==> src/rtl/calc_sequencer_pkg.sv <==
// calc_pkg: shared types and key-decoding helpers for the calculator
// sequencer.
//   key_e       - 4x4 keypad index, all 16 codes
//   alu_op_e    - ALU operation select
//   seq_state_e - sequencer FSM states
//   is_digit / digit_val / is_op / key_op - key classification helpers
package calc_pkg;

  typedef enum logic [3:0] {
    K_1   = 4'd0,  K_2   = 4'd1,  K_3   = 4'd2,  K_ADD = 4'd3,
    K_4   = 4'd4,  K_5   = 4'd5,  K_6   = 4'd6,  K_SUB = 4'd7,
    K_7   = 4'd8,  K_8   = 4'd9,  K_9   = 4'd10, K_MUL = 4'd11,
    K_EQ  = 4'd12, K_0   = 4'd13, K_CLR = 4'd14, K_NEG = 4'd15
  } key_e;

  typedef enum logic [1:0] {
    OP_ADD = 2'd0,
    OP_SUB = 2'd1,
    OP_MUL = 2'd2
  } alu_op_e;

  typedef enum logic [2:0] {
    ENTER_A,
    ENTER_B,
    ISSUE,
    WAIT_ALU,
    DONE
  } seq_state_e;

  function automatic logic is_digit(input logic [3:0] k);
    case (k)
      K_0, K_1, K_2, K_3, K_4, K_5, K_6, K_7, K_8, K_9: return 1'b1;
      default:                                           return 1'b0;
    endcase
  endfunction

  // Keypad index to decimal value; non-digit keys map to 0.
  function automatic logic [3:0] digit_val(input logic [3:0] k);
    case (k)
      K_1:     return 4'd1;
      K_2:     return 4'd2;
      K_3:     return 4'd3;
      K_4:     return 4'd4;
      K_5:     return 4'd5;
      K_6:     return 4'd6;
      K_7:     return 4'd7;
      K_8:     return 4'd8;
      K_9:     return 4'd9;
      default: return 4'd0;
    endcase
  endfunction

  function automatic logic is_op(input logic [3:0] k);
    return (k == K_ADD) || (k == K_SUB) || (k == K_MUL);
  endfunction

  function automatic alu_op_e key_op(input logic [3:0] k);
    case (k)
      K_SUB:   return OP_SUB;
      K_MUL:   return OP_MUL;
      default: return OP_ADD;
    endcase
  endfunction

endpackage

==> src/rtl/calc_sequencer_if.sv <==
// calc_sequencer_if: key handshake, ALU start/done bus and display outputs
// of the calculator sequencer.
//   slave  - sequencer side (accepts keys, drives ALU request and display)
//   master - environment side (key decoder + ALU + display consumer)
interface calc_sequencer_if #(
  parameter int W = 16
);
  logic                key_valid;
  logic [3:0]          key_code;
  logic                key_ready;
  logic                alu_start;
  logic [1:0]          alu_op;
  logic signed [W-1:0] alu_a;
  logic signed [W-1:0] alu_b;
  logic                alu_done;
  logic signed [W-1:0] alu_result;
  logic                alu_ovf;
  logic signed [W-1:0] display_output;
  logic                complete;
  logic                error;

  modport slave (
    input  key_valid, key_code, alu_done, alu_result, alu_ovf,
    output key_ready, alu_start, alu_op, alu_a, alu_b,
           display_output, complete, error
  );

  modport master (
    output key_valid, key_code, alu_done, alu_result, alu_ovf,
    input  key_ready, alu_start, alu_op, alu_a, alu_b,
           display_output, complete, error
  );
endinterface

==> src/rtl/calc_sequencer_operand_accum.sv <==
// operand_accum: sign-magnitude decimal digit accumulator for one operand.
//   clk, nRST  - clock, async active-low reset
//   clr        - zero the operand (digit/neg strobes in the same cycle apply
//                on top of the cleared value)
//   digit_stb  - append digit: mag <- mag*10 + digit, dropped if > MAX_MAG
//   neg_stb    - toggle sign
//   load_stb   - load a full signed value (chained result), overrides all
//   value      - signed operand; a negative zero reads as 0
//   entered    - at least one digit key seen since the last clear
module operand_accum #(
  parameter int W       = 16,
  parameter int MAX_MAG = 32767
) (
  input  logic                clk,
  input  logic                nRST,
  input  logic                clr,
  input  logic                digit_stb,
  input  logic [3:0]          digit,
  input  logic                neg_stb,
  input  logic                load_stb,
  input  logic signed [W-1:0] load_val,
  output logic signed [W-1:0] value,
  output logic                entered
);
  // Magnitude is a full W bits so a loaded -2^(W-1) keeps its magnitude.
  logic [W-1:0] mag_q, mag_base;
  logic         neg_q, neg_base, entered_q;
  logic [W+3:0] mag_next;

  always_comb begin
    mag_base = clr ? '0 : mag_q;
    neg_base = clr ? 1'b0 : neg_q;
    mag_next = {4'd0, mag_base} * (W+4)'(10) + (W+4)'(digit);
  end

  always_ff @(posedge clk or negedge nRST) begin
    if (!nRST) begin
      mag_q     <= '0;
      neg_q     <= 1'b0;
      entered_q <= 1'b0;
    end else if (load_stb) begin
      mag_q     <= load_val[W-1] ? $unsigned(-load_val) : $unsigned(load_val);
      neg_q     <= load_val[W-1];
      entered_q <= 1'b1;
    end else begin
      if (digit_stb && (mag_next <= (W+4)'(MAX_MAG))) mag_q <= mag_next[W-1:0];
      else                                            mag_q <= mag_base;
      neg_q     <= neg_base ^ neg_stb;
      entered_q <= (clr ? 1'b0 : entered_q) | digit_stb;
    end
  end

  assign value   = neg_q ? -$signed(mag_q) : $signed(mag_q);
  assign entered = entered_q;
endmodule

==> src/rtl/calc_sequencer.sv <==
// calc_sequencer: builds signed operands A/B from keypad codes, issues one
// start/done transaction to the shared ALU on '=', and shows the result.
//   clk, nRST - clock, async active-low reset
//   bus       - calc_sequencer_if.slave: key valid/ready, ALU start/op/a/b,
//               ALU done/result/ovf, display_output/complete/error
// Build option: CALC_CHAIN_EN - an operator key after a result reuses the
// result as A and continues entry of B; otherwise such a key is dropped.
module calc_sequencer
  import calc_pkg::*;
#(
  parameter int W       = 16,
  parameter int MAX_MAG = 32767
) (
  input  logic            clk,
  input  logic            nRST,
  calc_sequencer_if.slave bus
);
  seq_state_e          state_q, state_d;
  alu_op_e             op_q;
  logic                b_touched_q, cmp_q, err_q;
  logic signed [W-1:0] res_q, disp;
  logic                rdy, acc, k_dig, k_op;
  logic [3:0]          k, dval;
  logic                a_clr, b_clr, a_dig, b_dig, a_neg, b_neg, a_load;
  logic                op_ld, res_ld, cmp_clr, err_clr;
  logic signed [W-1:0] a_val, b_val;
  logic                a_entered, b_entered;

  assign k     = bus.key_code;
  assign k_dig = is_digit(k);
  assign k_op  = is_op(k);
  assign dval  = digit_val(k);

  always_ff @(posedge clk or negedge nRST) begin
    if (!nRST) state_q <= ENTER_A;
    else       state_q <= state_d;
  end

  always_comb begin
    state_d = state_q;
    a_clr = 1'b0; b_clr = 1'b0; a_dig = 1'b0; b_dig = 1'b0;
    a_neg = 1'b0; b_neg = 1'b0; a_load = 1'b0;
    op_ld = 1'b0; res_ld = 1'b0; cmp_clr = 1'b0; err_clr = 1'b0;
    rdy   = (state_q == ENTER_A) || (state_q == ENTER_B) || (state_q == DONE);
    acc   = bus.key_valid && rdy;
    if (acc && k == K_CLR) begin
      a_clr = 1'b1; b_clr = 1'b1; cmp_clr = 1'b1; err_clr = 1'b1;
      state_d = ENTER_A;
    end else begin
      case (state_q)
        ENTER_A: if (acc) begin
          if (k_dig)           a_dig = 1'b1;
          else if (k == K_NEG) a_neg = 1'b1;
          else if (k_op) begin
            op_ld   = 1'b1;
            state_d = ENTER_B;
          end
        end
        ENTER_B: if (acc) begin
          if (k_dig)           b_dig = 1'b1;
          else if (k == K_NEG) b_neg = 1'b1;
          // Operator may be corrected only until B has been touched.
          else if (k_op)       op_ld = !b_touched_q;
          else if (k == K_EQ)  state_d = ISSUE;
        end
        ISSUE:    state_d = WAIT_ALU;
        WAIT_ALU: if (bus.alu_done) begin
          res_ld  = 1'b1;
          state_d = DONE;
        end
        DONE: if (acc) begin
          if (k_dig || k == K_NEG) begin
            // First key of a fresh expression.
            a_clr = 1'b1; b_clr = 1'b1; cmp_clr = 1'b1;
            a_dig = k_dig;
            a_neg = (k == K_NEG);
            state_d = ENTER_A;
          end else if (k_op) begin
`ifdef CALC_CHAIN_EN
            a_load  = 1'b1;
            b_clr   = 1'b1;
            op_ld   = 1'b1;
            cmp_clr = 1'b1;
            state_d = ENTER_B;
`endif
          end
        end
        default: state_d = ENTER_A;
      endcase
    end
  end

  always_ff @(posedge clk or negedge nRST) begin
    if (!nRST) begin
      op_q        <= OP_ADD;
      b_touched_q <= 1'b0;
      res_q       <= '0;
      cmp_q       <= 1'b0;
      err_q       <= 1'b0;
    end else begin
      if (op_ld) op_q <= key_op(k);
      if (b_clr)              b_touched_q <= 1'b0;
      else if (b_dig | b_neg) b_touched_q <= 1'b1;
      if (res_ld) begin
        res_q <= bus.alu_result;
        err_q <= bus.alu_ovf;
        cmp_q <= 1'b1;
      end else begin
        if (cmp_clr) cmp_q <= 1'b0;
        if (err_clr) err_q <= 1'b0;
      end
    end
  end

  operand_accum #(.W(W), .MAX_MAG(MAX_MAG)) u_acc_a (
    .clk(clk), .nRST(nRST), .clr(a_clr), .digit_stb(a_dig), .digit(dval),
    .neg_stb(a_neg), .load_stb(a_load), .load_val(res_q),
    .value(a_val), .entered(a_entered)
  );

  operand_accum #(.W(W), .MAX_MAG(MAX_MAG)) u_acc_b (
    .clk(clk), .nRST(nRST), .clr(b_clr), .digit_stb(b_dig), .digit(dval),
    .neg_stb(b_neg), .load_stb(1'b0), .load_val('0),
    .value(b_val), .entered(b_entered)
  );

  // Until B has a digit the display keeps showing A (including a chained A).
  always_comb begin
    case (state_q)
      ENTER_A: disp = a_entered ? a_val : '0;
      DONE:    disp = res_q;
      default: disp = b_entered ? b_val : a_val;
    endcase
  end

  // Operands are frozen while key_ready is low, so alu_a/b/op hold steady
  // from ISSUE until alu_done without extra capture registers.
  assign bus.key_ready      = rdy;
  assign bus.alu_start      = (state_q == ISSUE);
  assign bus.alu_op         = op_q;
  assign bus.alu_a          = a_val;
  assign bus.alu_b          = b_val;
  assign bus.display_output = disp;
  assign bus.complete       = cmp_q;
  assign bus.error          = err_q;
endmodule

==> src/flat_wrapper.sv <==
// flat-port wrapper written by rule: the top's interface ports become plain ports
module calc_sequencer_flat import calc_pkg::*;
#(
  parameter int W       = 16,
  parameter int MAX_MAG = 32767
)
  (clk, nRST, bus_key_valid, bus_key_code, bus_alu_done, bus_alu_result, bus_alu_ovf, bus_key_ready, bus_alu_start, bus_alu_op, bus_alu_a, bus_alu_b, bus_display_output, bus_complete, bus_error);
  calc_sequencer_if #(.W(W)) bus_i ();
  input  logic clk;
  input  logic nRST;
  input wire logic [$bits(bus_i.key_valid)-1:0] bus_key_valid;
  input wire logic [$bits(bus_i.key_code)-1:0] bus_key_code;
  input wire logic [$bits(bus_i.alu_done)-1:0] bus_alu_done;
  input wire logic [$bits(bus_i.alu_result)-1:0] bus_alu_result;
  input wire logic [$bits(bus_i.alu_ovf)-1:0] bus_alu_ovf;
  output wire logic [$bits(bus_i.key_ready)-1:0] bus_key_ready;
  output wire logic [$bits(bus_i.alu_start)-1:0] bus_alu_start;
  output wire logic [$bits(bus_i.alu_op)-1:0] bus_alu_op;
  output wire logic [$bits(bus_i.alu_a)-1:0] bus_alu_a;
  output wire logic [$bits(bus_i.alu_b)-1:0] bus_alu_b;
  output wire logic [$bits(bus_i.display_output)-1:0] bus_display_output;
  output wire logic [$bits(bus_i.complete)-1:0] bus_complete;
  output wire logic [$bits(bus_i.error)-1:0] bus_error;
  assign bus_i.key_valid = bus_key_valid;
  assign bus_i.key_code = bus_key_code;
  assign bus_i.alu_done = bus_alu_done;
  assign bus_i.alu_result = bus_alu_result;
  assign bus_i.alu_ovf = bus_alu_ovf;
  assign bus_key_ready = bus_i.key_ready;
  assign bus_alu_start = bus_i.alu_start;
  assign bus_alu_op = bus_i.alu_op;
  assign bus_alu_a = bus_i.alu_a;
  assign bus_alu_b = bus_i.alu_b;
  assign bus_display_output = bus_i.display_output;
  assign bus_complete = bus_i.complete;
  assign bus_error = bus_i.error;
  calc_sequencer #(.W(W), .MAX_MAG(MAX_MAG)) u_core (.clk(clk), .nRST(nRST), .bus(bus_i));
endmodule
==> config.mk <==
export PLATFORM = ihp-sg13g2
export DESIGN_NAME = calc_sequencer_flat
export DESIGN_NICKNAME = d
export VERILOG_FILES = /design/src/rtl/calc_sequencer_pkg.sv /design/src/rtl/calc_sequencer_if.sv /design/src/rtl/calc_sequencer_operand_accum.sv /design/src/rtl/calc_sequencer.sv /design/src/flat_wrapper.sv
export SDC_FILE = /design/constraint.sdc
export NUM_CORES = 1
export LEC_CHECK = 0
export BUFFER_PORTS_ARGS = -buffer_cell sg13g2_buf_2
export CAP_MARGIN = 25
export CORE_MARGIN = 24
export CORE_UTILIZATION = 55
export DETAILED_ROUTE_END_ITERATION = 10
export GPL_TIMING_DRIVEN = 0
export PLACE_DENSITY = 0.76
export SLEW_MARGIN = 20
export SYNTH_ARGS = -nofsm -noshare
export SYNTH_HDL_FRONTEND = slang
export SYNTH_SLANG_ARGS = --single-unit
==> constraint.sdc <==
create_clock -name clk -period 2.6 [get_ports clk]
set_input_delay 0.65 -clock clk [delete_from_list [all_inputs] [get_ports clk]]
set_output_delay 0.65 -clock clk [all_outputs]
set_load 0.02 [all_outputs]
==> Word-level counts from Yosys, hierarchy flattened <==
Memory sizes are Yosys's and may differ from the RTL's.
Index checks and enable logic that the tools add are counted.
{ "op_classes": {"addsub": 4, "multipliers": 2, "magnitude_cmp": 2, "eq_ne": 22, "muxes": 69, "bitwise_logic": 5, "reduce_logical": 15} }
{ "ops": {"columns": ["op", "n"], "rows": [
  ["16-bit two-way mux", 8],
  ["1-bit two-way mux", 42],
  ["20-bit by 4-bit adder with 20-bit output", 2],
  ["20-bit by 15-bit less-or-equal comparator with 1-bit output (second input constant)", 2],
  ["3-bit two-way mux", 13],
  ["16-bit by 3-bit multiplier with 19-bit output (second input constant)", 2],
  ["16-bit negation", 2],
  ["16-bit one-hot mux with 2 select lines", 1],
  ["3-bit inequality test (second input constant)", 7],
  ["4-bit == test (second input constant)", 4],
  ["3-bit by 2-bit inequality test with 1-bit output (second input constant)", 5],
  ["3-bit one-hot mux with 5 select lines", 1],
  ["12-bit AND reduction", 1],
  ["3-bit by 2-bit == test with 1-bit output (second input constant)", 2],
  ["1-bit one-hot mux with 2 select lines", 3],
  ["2-bit nonzero test", 3],
  ["1-bit logical OR", 5],
  ["4-bit by 2-bit == test with 1-bit output (second input constant)", 1],
  ["4-bit by 3-bit == test with 1-bit output (second input constant)", 1],
  ["1-bit logical AND", 4],
  ["2-bit one-hot mux with 2 select lines", 1],
  ["3-bit by 1-bit == test with 1-bit output (second input constant)", 1],
  ["3-bit == test (second input constant)", 1],
  ["3-bit logical NOT", 1],
  ["3 further kinds", 6]
]} }
{ "totals": {"regBits": 60, "rom_bits": 80, "in_bits": 25, "n_memories": 2} }
{ "mem_list": {"columns": ["name", "depth", "word_bits", "rd", "rd_ports_with_merged_regs", "wr", "line_no", "source"], "rows": [
  ["(name not given)", 16, 4, 1, 0, 0, "calc_sequencer_pkg.sv:39", "case (k)"],
  ["(name not given)", 16, 1, 1, 0, 0, "calc_sequencer_pkg.sv:31", "case (k)"]
]} }

==> Logic depth before layout (Yosys ltp) <==
Gate-level depths: netlist of run 1.
{ "logic_depth": {"ltp_word": 13, "depth_mapped": 16, "mapped_depth_nobuf": 10} }

==> Cells and area by module <==
From an unflattened synthesis of run 1, not the netlist that was laid out.
{ "hier_totals": {"cells_unflattened": 1135, "hier_area_um2": 14070.9} }
{ "by_module_without_submodules": {"columns": ["module", "n_inst", "cells_each", "area_each_um2", "seq_area_each_um2"], "rows": [
  ["operand_accum at u_core.u_acc_b", 1, 509, 5932.4, 881.8],
  ["operand_accum at u_core.u_acc_a", 1, 452, 5406.6, 881.8],
  ["calc_sequencer", 1, 174, 2731.8, 1175.7]
]} }

==> Worst setup path after synthesis of run 1 <==
Ideal clock, no wire load.
{ "synth_timing": {"path_type": "input port to flip-flop", "startpoint": "input port bus_key_code[0]", "endpoint": "register u_core.u_acc_b.mag_q[9]", "setup_ns": 0.122, "arrival_time_ns": 2.591, "required_ns": 2.478, "path_slack_ns": -0.113, "path_stages": 14, "n_path_buf": 5, "path_cell_list": "buf_8 -> nand3b_1 -> buf_4 -> and3_1 -> buf_4 -> a21o_1 -> nor4_2 -> and4_1 -> buf_8 -> nand3_1 -> or4_1 -> o21ai_1 -> buf_8 -> mux2_1"} }
{ "synth_via": {"elab_chain_len": 12, "word_cells_on_any_way": 20} }
{ "synth_lines": {"columns": ["item", "line_no", "source"], "rows": [
  ["start: declaration", "flat_wrapper.sv:12", "input wire logic [$bits(bus_i.key_code)-1:0] bus_key_code;"],
  ["memory read 16 x 1 bit / 4-bit == test (equally long branches)", null, null],
  ["1-bit logical OR", "calc_sequencer.sv:72", "if (k_dig || k == K_NEG) begin"],
  ["1-bit two-way mux", "calc_sequencer.sv:72", null],
  ["1-bit two-way mux", "calc_sequencer.sv:71", "DONE: if (acc) begin"],
  ["1-bit two-way mux", "calc_sequencer.sv:50", "case (state_q)"],
  ["1-bit two-way mux", "calc_sequencer.sv:46", "if (acc && k == K_CLR) begin"],
  ["16-bit two-way mux", "calc_sequencer_operand_accum.sv:31", "mag_base = clr ? '0 : mag_q;"],
  ["16-bit by 3-bit multiplier with 19-bit output", "calc_sequencer_operand_accum.sv:33", "mag_next = {4'd0, mag_base} * (W+4)'(10) + (W+4)'(digit);"],
  ["20-bit by 4-bit adder with 20-bit output", "calc_sequencer_operand_accum.sv:33", null],
  ["20-bit by 15-bit less-or-equal comparator with 1-bit output", "calc_sequencer_operand_accum.sv:46", "if (digit_stb && (mag_next <= (W+4)'(MAX_MAG))) mag_q <= mag_next[W-1:0];"],
  ["1-bit logical AND", "calc_sequencer_operand_accum.sv:46", null],
  ["16-bit two-way mux (*)", "calc_sequencer_operand_accum.sv:46", null],
  ["end signal: assignment", "calc_sequencer_operand_accum.sv:42", "mag_q <= load_val[W-1] ? $unsigned(-load_val) : $unsigned(load_val);"],
  ["end signal: assignment", "calc_sequencer_operand_accum.sv:46", null],
  ["end signal: assignment", "calc_sequencer_operand_accum.sv:47", "else mag_q <= mag_base;"],
  ["end: declaration", "calc_sequencer_operand_accum.sv:26", "logic [W-1:0] mag_q, mag_base;"]
]} }
Mark *: on every way between the ends. The rest lies on a longest branch, timed or not.
A chain may end at the register's enable or synchronous reset.

==> Final worst setup path of run 1 <==
{ "layout_timing": {"startpoint": "register u_core.u_acc_b.mag_q[1]", "endpoint": "output port bus_display_output[15]"} }
{ "layout_via": {"elab_chain_len": 4} }
{ "layout_lines": {"columns": ["item", "line_no", "source"], "rows": [
  ["16-bit negation", "calc_sequencer_operand_accum.sv:53", "assign value = neg_q ? -$signed(mag_q) : $signed(mag_q);"],
  ["16-bit two-way mux", "calc_sequencer_operand_accum.sv:53", null],
  ["16-bit two-way mux", "calc_sequencer.sv:132", "default: disp = b_entered ? b_val : a_val;"],
  ["16-bit one-hot mux with 2 select lines", "calc_sequencer.sv:129", "case (state_q)"],
  ["end: declaration", "flat_wrapper.sv:21", "output wire logic [$bits(bus_i.display_output)-1:0] bus_display_output;"]
]} }
No other way between the ends.

==> flow_summary_export.csv, run 1 <==
group,metric,value,unit
sta,max-slew-margin-rel,86.7,%
floorplanning,initial_utilization,56.5,%
grt,antenna_found_initial,0,
floorplanning,die_x,199,microns
sta,finalSetupViolations,35,
floorplanning,fp.dieArea,39700,sq um
sta,final.period_utilization,108,%
sta,hold_viol,0,
grt,overflow,0,
clock_tree,cts_buffers,17,
routing,metal3WireLength,17200,microns
setup_path,worstPathRequired,1950,ps
routing,top_layer,"Metal5",
synthesis,yosysTopAreaCellShare,23.3,%
synthesis,yosysSeqAreaShare,23.3,%
synthesis,syn_nets,1051,
floorplanning,tapCellCount,0,
setup_path,start_kind,"flip-flop",
synthesis,yosysTopAreaCell,"dfrbpq_1",
synthesis,synth_cell_type_count,31,
clock_tree,clkSlewWorstSetupHoldPaths,30,ps
synthesis,yosys_register_bits,60,
final_layout,utilization,74.2,%
final_layout,final_cells,1323,
grt,first_global_vias,8451,
placed_design,dp_cells,1190,
synthesis,yosysMostFrequentCell,"nand2_1",
final_layout,drive_gt1_share,15.3,%
clock_tree,cts_sinks,60,
setup_path,crit_buf_inv,4,
sta,fmax,0.355,GHz
synthesis,synth_cells,1026,
clock_tree,htreeDepth,4,
synthesis,yosys_warnings,1,
routing,drtIter0Drc,881,
synthesis,synth_area_per_cell,12.3,sq um
clock_tree,cts_tree,"done",
setup_path,path_cells,"buf_8, buf_16, buf_16, or4_1, nand3b_1, or2_1, or3_1, nor3_2, nand3_1, o21ai_1, xnor2_1, a22oi_1, nand2_1, buf_2",
synthesis,synth-xor-area-share,11.4,%
setup_path,crit_type,"reg -> out",
status,outcome,"complete, but fails checks",
routing,drc,0,
synthesis,synth_area,12600,sq um
routing,wl_metal4,4090,microns
hold_path,min_from,"u_core.bus.alu_op[0]$_DFFE_PN0P_",
final_layout,area_delta_synth_final,31.4,%
final_layout,antenna_cells,0,
sta,drv_slew,0,
floorplanning,design.core.area,22300,sq um
routing,drt-metal2-wl,17900,microns
clock_tree,cts.path.max_buffers,2,
status,failed_checks,"fanout limit, setup timing",
sta,drv_fanout,1,
sta,layout_setup_ws,-216,ps
synthesis,ys_top_cells_by_area,"dfrbpq_1 23%, xnor2_1 8.8%, o21ai_1 7.4%",
routing,viasPerCell,6.84,
setup_path,worstPathArrival,2170,ps
placed_design,dpl-instance-area,13900,sq um
routing,finalWirelength,39200,microns
routing,wire_per_inst,29.7,microns
sta,rsz0062_at_grt,"yes",
synthesis,synth-simple-area-share,29.8,%
sta,setup_tns,-2760,ps
floorplanning,die_h,199,microns
routing,route.vias.total,9048,
grt,grt_pass1_wl,57200,microns
synthesis,synth_comb_area_leader,"simple AND/OR/NAND/NOR gates",
sta,worst_pin_slew,332,ps
grt,grt_max_degree,17,
clock_tree,clkLatencyLatePin,300,ps
routing,dr.pass1.iters,5,
flow_run,drv_cap,0,
pwr,leakage,493,nW
floorplanning,io-pin-count,79,
setup_path,crit_fanout,2,
placed_design,finalWeightedCongestion,0.563,
setup_path,r2r_setup_slack,30,ps
hold_path,holdPathStages,2,
synthesis,synth_compound_area_share,21.0,%
clock_tree,cts_root_buffer,"buf_8",
grt,grt.total_usage,12.6,%
final_layout,final_nets,1346,
synthesis,synthMuxAreaShare,6.20,%
clock_tree,hold_buffers,0,
setup_path,cpMostUsedCell,"buf_16",
sta,whs,290,ps
hold_path,hold_class,"reg -> reg",
synthesis,synthTopCellsByCount,"109 x nand2_1, 103 x o21ai_1, 87 x buf_1, 83 x nor2_1, 76 x xnor2_1",
pwr,ir_worst_vdd,9.17,mV
setup_path,cpPeakStageDelay,200,ps
routing,ant_nets,0,
floorplanning,rows,39,
setup_path,r2r_end,"u_core.u_acc_a.mag_q[4]$_DFF_PN0_",
sta,min_period,2820,ps
pwr,p_per_area,571,nW/um^2
final_layout,post-route-cell-area,16500,sq um
sta,worst_clock_skew,5.05,ps
setup_path,r2r_start,"u_core.u_acc_a.mag_q[0]$_DFF_PN0_",
placed_design,dpl.hpwl,28000,microns
setup_path,crit_cells,14,
hold_path,min_to,"u_core.bus.alu_op[0]$_DFFE_PN0P_",
setup_path,reg2reg_depth,16,
synthesis,synth_top_flop_cell,"dfrbpq_1",
placed_design,port_buffers,75,
setup_path,path_delay_family,"simple AND/OR/NAND/NOR gates",
setup_path,endpoint_kind,"output port",
setup_path,crit_slowest_cell,"dfrbpq_2",
area by class of cell:
cell class,count,area [sq um]
Clock inverter,4,21.8
Timing Repair Buffer,291,3010
Multi-Input combinational cell,828,8700
Fill cell,1025,5750
Clock buffer,17,749
Inverter,35,194
Sequential cell,60,2950
Buffer,88,911
state kept, by name, indices dropped and copies added, names as in the netlist:
signal                  count
u_core.res_q               16
u_core.u_acc_a.mag_q       16
u_core.u_acc_b.mag_q       16
u_core.state_q              3
u_core.bus.alu_op           2
u_core.b_touched_q          1
u_core.bus.complete         1
u_core.bus.error            1
u_core.u_acc_a.entered      1
u_core.u_acc_a.neg_q        1
u_core.u_acc_b.entered      1
u_core.u_acc_b.neg_q        1
cell usage in the layout (no fill, tap or decap), drive strengths merged:
cell type and instances:
buf 396, nand2 109, o21ai 103, nor2 83
xnor2 76, a21oi 68, dfrbpq 60, mux2 43
inv 39, a22oi 35, nand3 34, nor3 34
a21o 33, nand2b 31, and2 28, or2 26
xor2 23, a221oi 20, nor2b 19, nand3b 14
nor4 13, and3 12, or3 11, nand4 6
or4 4, and4 3
report_power, final:
group / internal [mW] / switching, mW
sequential: 1.81 / 0.165
clock: 0.924 / 0.386
combinational: 2.66 / 3.51
cell families after synthesis:
group / after synthesis
xor+xnor: 99
flops: 60
mux: 43
compound gates: 259
buf+inv: 138
simple gates: 427
through the flow:
stage,total power [mW],setup slack [ps]
finish,9.45,-216
CTS,8.96,-172
detailed placement,6.98,-1240
global placement,6.69,-670
floorplan,5.33,-30.5
global route,9.96,-360
metal layers:
metal,up-vias,GRT usage [%]
Metal4,9,1.27
Metal5,-,0
Metal1,4162,-
Metal2,4231,30.4
Metal3,646,19.9
tightest hold or removal path: cells and delay by family, from the launching register on:
family | cells | cell delay [ps]
AOI/OAI and AO/OA | 1 | 40
DFF | 1 | 180
and+or+nand+nor | 1 | 40
what timing repair did:
item / CTS / global route
setup buffers: 88 / 67
pin swaps: 40 / 54
resized for setup: 106 / 63
setup endpoints to repair: 59 / 57
how the worst max path moves through the flow:
stage / from / end / slack (ps)
2_1_floorplan: bus_key_code[0] / u_core.u_acc_b.mag_q[9]$_DFF_PN0_ / -30
6_report: u_core.u_acc_b.mag_q[1]$_DFF_PN0_ / bus_display_output[15] / -220
5_1_grt: u_core.u_acc_b.mag_q[3]$_DFF_PN0_ / bus_display_output[15] / -360
3_5_place_dp: bus_key_code[0] / u_core.u_acc_a.mag_q[3]$_DFF_PN0_ / -1240
4_1_cts: u_core.u_acc_b.mag_q[1]$_DFF_PN0_ / bus_display_output[15] / -170
3_3_place_gp: bus_key_code[0] / u_core.u_acc_b.mag_q[9]$_DFF_PN0_ / -670
No activity file was read; power rests on OpenSTA's default activity.
==> run 2, diff against run 1 <==
- SETUP_SLACK_MARGIN: not set -> 0.2
==> flow_summary_export.csv, run 2 (synthesis results as in run 1) <==
group,metric,value,unit
status,outcome,"complete, but fails checks",
status,failed_checks,"fanout limit, setup timing",
clock_tree,cts_tree,"done",
sta,drv_slew,0,
clock_tree,cts_sinks,60,
final_layout,final_nets,1386,
routing,viasPerCell,6.94,
final_layout,drive_gt1_share,18.1,%
setup_path,worstPathRequired,1950,ps
placed_design,port_buffers,75,
final_layout,antenna_cells,0,
floorplanning,fp.dieArea,39700,sq um
sta,setup_tns,-4110,ps
floorplanning,die_h,199,microns
sta,max-slew-margin-rel,86.4,%
clock_tree,cts_root_buffer,"buf_8",
setup_path,endpoint_kind,"output port",
grt,overflow,0,
clock_tree,cts.path.max_buffers,2,
sta,finalSetupViolations,32,
pwr,p_per_area,574,nW/um^2
pwr,ir_worst_vdd,13.9,mV
sta,worst_clock_skew,5.49,ps
final_layout,register_area,2940,sq um
final_layout,layout_common_cells,"237 x buf_1, 119 x buf_2, 103 x o21ai_1, 96 x nand2_1, 80 x nor2_1",
final_layout,final_cells,1363,
routing,dr.pass1.iters,5,
placed_design,dp_cells,1191,
final_layout,multiInputGateArea,8800,sq um
sta,drv_fanout,1,
clock_tree,htreeDepth,4,
clock_tree,clkLatencyLatePin,300,ps
grt,grt_pass1_wl,57200,microns
sta,worst_pin_slew,342,ps
setup_path,start_kind,"flip-flop",
final_layout,area_delta_synth_final,37.0,%
clock_tree,cts_buffers,17,
setup_path,worstPathArrival,2290,ps
hold_path,hold_class,"reg -> reg",
pwr,leakage,471,nW
routing,ant_nets,0,
final_layout,nFillCells,936,
sta,min_period,2940,ps
floorplanning,io-pin-count,79,
floorplanning,tapCellCount,0,
placed_design,dpl.hpwl,27200,microns
floorplanning,design.core.area,22300,sq um
routing,route.vias.total,9461,
grt,first_global_vias,8370,
sta,final.period_utilization,113,%
floorplanning,rows,39,
final_layout,reg_top3,"u_core.res_q (16), u_core.u_acc_a.mag_q (16), u_core.u_acc_b.mag_q (16)",
sta,fmax,0.340,GHz
floorplanning,initial_utilization,56.5,%
flow_run,drv_cap,0,
sta,rsz0062_at_grt,"yes",
setup_path,crit_type,"reg -> out",
placed_design,finalWeightedCongestion,0.558,
clock_tree,hold_buffers,0,
clock_tree,clkSlewWorstSetupHoldPaths,30,ps
grt,grt_max_degree,17,
grt,grt.total_usage,12.5,%
setup_path,crit_fanout,2,
routing,finalWirelength,41000,microns
routing,drc,0,
final_layout,mostFrequentLayoutCell,"buf_1",
routing,wire_per_inst,30.1,microns
sta,layout_setup_ws,-337,ps
grt,antenna_found_initial,0,
floorplanning,die_x,199,microns
sta,hold_viol,0,
routing,drtIter0Drc,1010,
setup_path,r2r_setup_slack,10,ps
-- run 2: where the power goes --
part | total (mW) | internal (mW) | switching (mW)
Combinational | 6.64 | 2.92 | 3.72
Sequential | 1.94 | 1.80 | 0.145
Clock | 1.32 | 0.924 | 0.393
-- run 2: what timing repair did --
| action | in CTS | in global routing |
|---|---|---|
| gates resized for setup | 137 | 75 |
| endpoints found under the setup margin | 71 | 66 |
| cloned | 0 | 0 |
| pin swaps | 58 | 46 |
| setup buffers | 105 | 46 |
-- run 2: metrics by stage --
step | worst slack, ps | total power [mW] | hold WS (ps) | utilization (%) | instance area (sq um)
after floorplan | -30.4 | 5.36 | 276 | - | 12700
after global placement | -686 | 6.72 | 272 | 59.8 | 13300
after detailed placement | -1260 | 6.99 | 282 | 62.7 | 14000
after CTS | -177 | 9.22 | 292 | 73.5 | 16400
after global routing | -432 | 10.4 | 310 | 77.4 | 17200
final | -337 | 9.90 | 292 | 77.4 | 17200
-- run 2: area by class of cell --
class,count,share of cell area (%)
clock buffers,17,4.35
multi-input cells,828,51.1
flip-flops and latches,60,17.1
repair buffers,316,19.7
inverters,35,1.22
plain buffers,103,6.45
clock inverters,4,0.126
-- run 2: path summary, 6_finish.rpt --
path / start / end / cells after the start
max in group asynchronous: nRST / u_core.u_acc_a.mag_q[10]$_DFF_PN0_ / 5
worst min register to register: u_core.bus.alu_op[0]$_DFFE_PN0P_ / u_core.bus.alu_op[0]$_DFFE_PN0P_ / 2
worst min-delay path: u_core.bus.alu_op[0]$_DFFE_PN0P_ / u_core.bus.alu_op[0]$_DFFE_PN0P_ / 2
min in group asynchronous: nRST / u_core.u_acc_b.mag_q[8]$_DFF_PN0_ / 3
worst max-delay path: u_core.u_acc_b.mag_q[1]$_DFF_PN0_ / bus_display_output[5] / 19
worst max register to register: u_core.u_acc_a.mag_q[9]$_DFF_PN0_ / u_core.u_acc_a.mag_q[1]$_DFF_PN0_ / 15
-- run 2: layer usage --
metal | up-vias | wire [microns] | GRT usage, %
Metal5 | - | 157 | 0
Metal4 | 29 | 5430 | 1.28
Metal3 | 796 | 17300 | 19.2
Metal2 | 4398 | 18100 | 31.1
Metal1 | 4238 | - | -
-- run 2: worst max-delay path: stages, from the launching register on --
cell and delay [ps]:
dfrbpq_1 160, buf_2 80, buf_8 80, buf_16 70, buf_16 70, or4_1 190, buf_1 100, buf_1 80
buf_1 70, buf_1 70, buf_1 60, buf_1 70, buf_1 80, buf_1 70, buf_1 80, o21ai_1 120
xnor2_1 150, a22oi_1 190, nand2_1 90, buf_2 120
==> run 3, diff against run 2 <==
- PLACE_DENSITY: 0.76 -> 0.75
- SYNTH_HIERARCHICAL: not set -> 1
==> flow_summary_export.csv, run 3 <==
group,metric,value,unit
status,outcome,"complete, but fails checks",
routing,wire_per_inst,30.8,microns
placed_design,finalWeightedCongestion,0.481,
sta,layout_setup_ws,-842,ps
sta,worst_clock_skew,20.3,ps
floorplanning,fp.dieArea,43200,sq um
routing,drtIter0Drc,1334,
routing,ant_nets,0,
setup_path,endpoint_kind,"flip-flop",
floorplanning,initial_utilization,56.8,%
synthesis,synth_cell_type_count,42,
clock_tree,clkSlewWorstSetupHoldPaths,30,ps
floorplanning,rows,41,
sta,max-slew-margin-rel,87.6,%
final_layout,final_nets,1617,
routing,finalWirelength,49100,microns
hold_path,holdPathStages,2,
setup_path,crit_type,"in -> reg",
final_layout,area_delta_synth_final,40.3,%
sta,min_period,3440,ps
setup_path,crit_slowest_cell,"mux2_2",
sta,worst_pin_slew,312,ps
grt,grt_max_degree,17,
final_layout,reg_top3,"u_core/res_q (16), u_core/u_acc_a/mag_q (16), u_core/u_acc_b/mag_q (16)",
clock_tree,cts_buffers,17,
synthesis,yosysMostFrequentCell,"nand2_1",
sta,final.period_utilization,132,%
synthesis,ys_top_cells_by_area,"dfrbpq_1 21%, xnor2_1 9.9%, o21ai_1 7.5%",
placed_design,port_buffers,78,
pwr,ir_worst_vdd,10.1,mV
sta,drv_fanout,1,
placed_design,dpl.hpwl,30100,microns
setup_path,cpPeakStageDelay,150,ps
routing,route.vias.total,11200,
pwr,p_per_area,457,nW/um^2
synthesis,yosys_warnings,6,
clock_tree,clkLatencyLatePin,310,ps
synthesis,yosys_register_bits,60,
floorplanning,die_h,208,microns
final_layout,mostFrequentLayoutCell,"buf_1",
setup_path,start_kind,"input pin",
floorplanning,design.core.area,24800,sq um
setup_path,worstPathRequired,2790,ps
clock_tree,cts.path.max_buffers,2,
grt,grt_pass1_wl,67600,microns
grt,first_global_vias,9595,
grt,grt.total_usage,13.7,%
setup_path,cpMostUsedCell,"buf_1",
final_layout,final_cells,1594,
sta,whs,314,ps
floorplanning,tapCellCount,0,
hold_path,hold_class,"reg -> reg",
clock_tree,htreeDepth,4,
synthesis,yosysSeqAreaShare,20.9,%
clock_tree,hold_buffers,0,
final_layout,layout_common_cells,"251 x buf_1, 156 x buf_2, 117 x o21ai_1, 112 x nand2_1, 96 x xnor2_1",
sta,hold_viol,0,
flow_run,drv_cap,0,
placed_design,dpl-instance-area,15800,sq um
setup_path,crit_fanout,2,
final_layout,post-route-cell-area,19700,sq um
clock_tree,cts_sinks,60,
sta,finalSetupViolations,48,
synthesis,synth_area,14100,sq um
routing,viasPerCell,7.02,
routing,dr.pass1.iters,5,
synthesis,synth_top_flop_cell,"dfrbpq_1",
setup_path,worstPathArrival,3630,ps
clock_tree,cts_tree,"done",
synthesis,yosysTopAreaCellShare,20.9,%
floorplanning,io-pin-count,79,
placed_design,dp_cells,1337,
sta,fmax,0.291,GHz
synthesis,synth_area_per_cell,12.4,sq um
sta,rsz0062_at_grt,"yes",
routing,drc,0,
synthesis,synth_cells,1135,
final_layout,drive_gt1_share,21.6,%
pwr,leakage,504,nW
synthesis,synthTopCellsByCount,"136 x nand2_1, 117 x o21ai_1, 96 x xnor2_1, 67 x a21oi_1, 64 x nor2_1",
final_layout,antenna_cells,0,
clock_tree,cts_root_buffer,"buf_8",
grt,antenna_found_initial,0,
grt,overflow,0,
setup_path,reg2reg_depth,38,
status,failed_checks,"fanout limit, setup timing",
sta,drv_slew,0,
floorplanning,die_x,208,microns
synthesis,yosysTopAreaCell,"dfrbpq_1",
[run 3: logic make-up after synthesis]
family	Yosys count	share of synthesized area (%)
compound gates	281	20.4
flops	60	20.9
xor+xnor	124	12.8
buf+inv	142	9.53
other cells	1	0.0516
simple gates	487	31.2
mux	40	5.17
[run 3: metal layers]
layer	vias to the layer above	track usage [%]	part of all wire, %	wire length [microns]
Metal4	40	3.79	19	9540
Metal2	5153	37.6	47	23300
Metal5	-	0.0653	0.31	154
Metal3	1166	16.2	33	16100
Metal1	4837	-	-	-
[run 3: stage by stage]
step | power, mW | TNS, ps | util, % | setup slack (ps)
3_5_place_dp | 6.25 | -35610 | 63.6 | -1310
6_report | 9.02 | -16480 | 79.7 | -842
5_1_grt | 9.43 | -21990 | 79.7 | -853
4_1_cts | 8.13 | -4940 | 76.0 | -243
2_1_floorplan | 4.97 | -1220 | - | -107
3_3_place_gp | 6.05 | -18430 | 61.3 | -754
[run 3: timing repair]
action,CTS,global route
pin swaps,77,57
setup buffers,192,44
gates resized for setup,119,114
setup endpoints to repair,59,61
[run 3: layout make-up]
cell class                      count  area (sq um)
Fill cell                         971          5030
Buffer                             99          1290
Clock inverter                      4          21.8
Clock buffer                       17           749
Timing Repair Buffer              391          4060
Sequential cell                    60          2950
Tie cell                           48           348
Inverter                           43           252
Multi-Input combinational cell    932         10100
[run 3: path summary, 6_finish.rpt]
path,start,slack (ps),end
worst max-delay path,bus_key_code[0],-840,u_core/bus.complete$_DFFE_PN0P_
worst min-delay path,u_core/u_acc_b/entered$_DFF_PN0_,310,u_core/u_acc_b/entered$_DFF_PN0_
worst max register to register,u_core/state_q[1]$_DFFE_PN0P_,-730,u_core/bus.complete$_DFFE_PN0P_
worst min register to register,u_core/u_acc_b/entered$_DFF_PN0_,310,u_core/u_acc_b/entered$_DFF_PN0_
max in group asynchronous,nRST,1240,u_core/res_q[1]$_DFFE_PN0P_
min in group asynchronous,nRST,800,u_core/u_acc_b/mag_q[8]$_DFF_PN0_
[run 3: critical path: cells and delay by family]
family / cells / cell delay [ps]
muxes: 1 / 150
AOI/OAI and AO/OA: 2 / 210
buffers and inverters: 34 / 2500
and+or+nand+nor: 2 / 120
[run 3: report_power, final]
group          internal (mW)  switching (mW)
clock network          0.925           0.406
logic                   2.58            3.19
registers               1.69           0.216
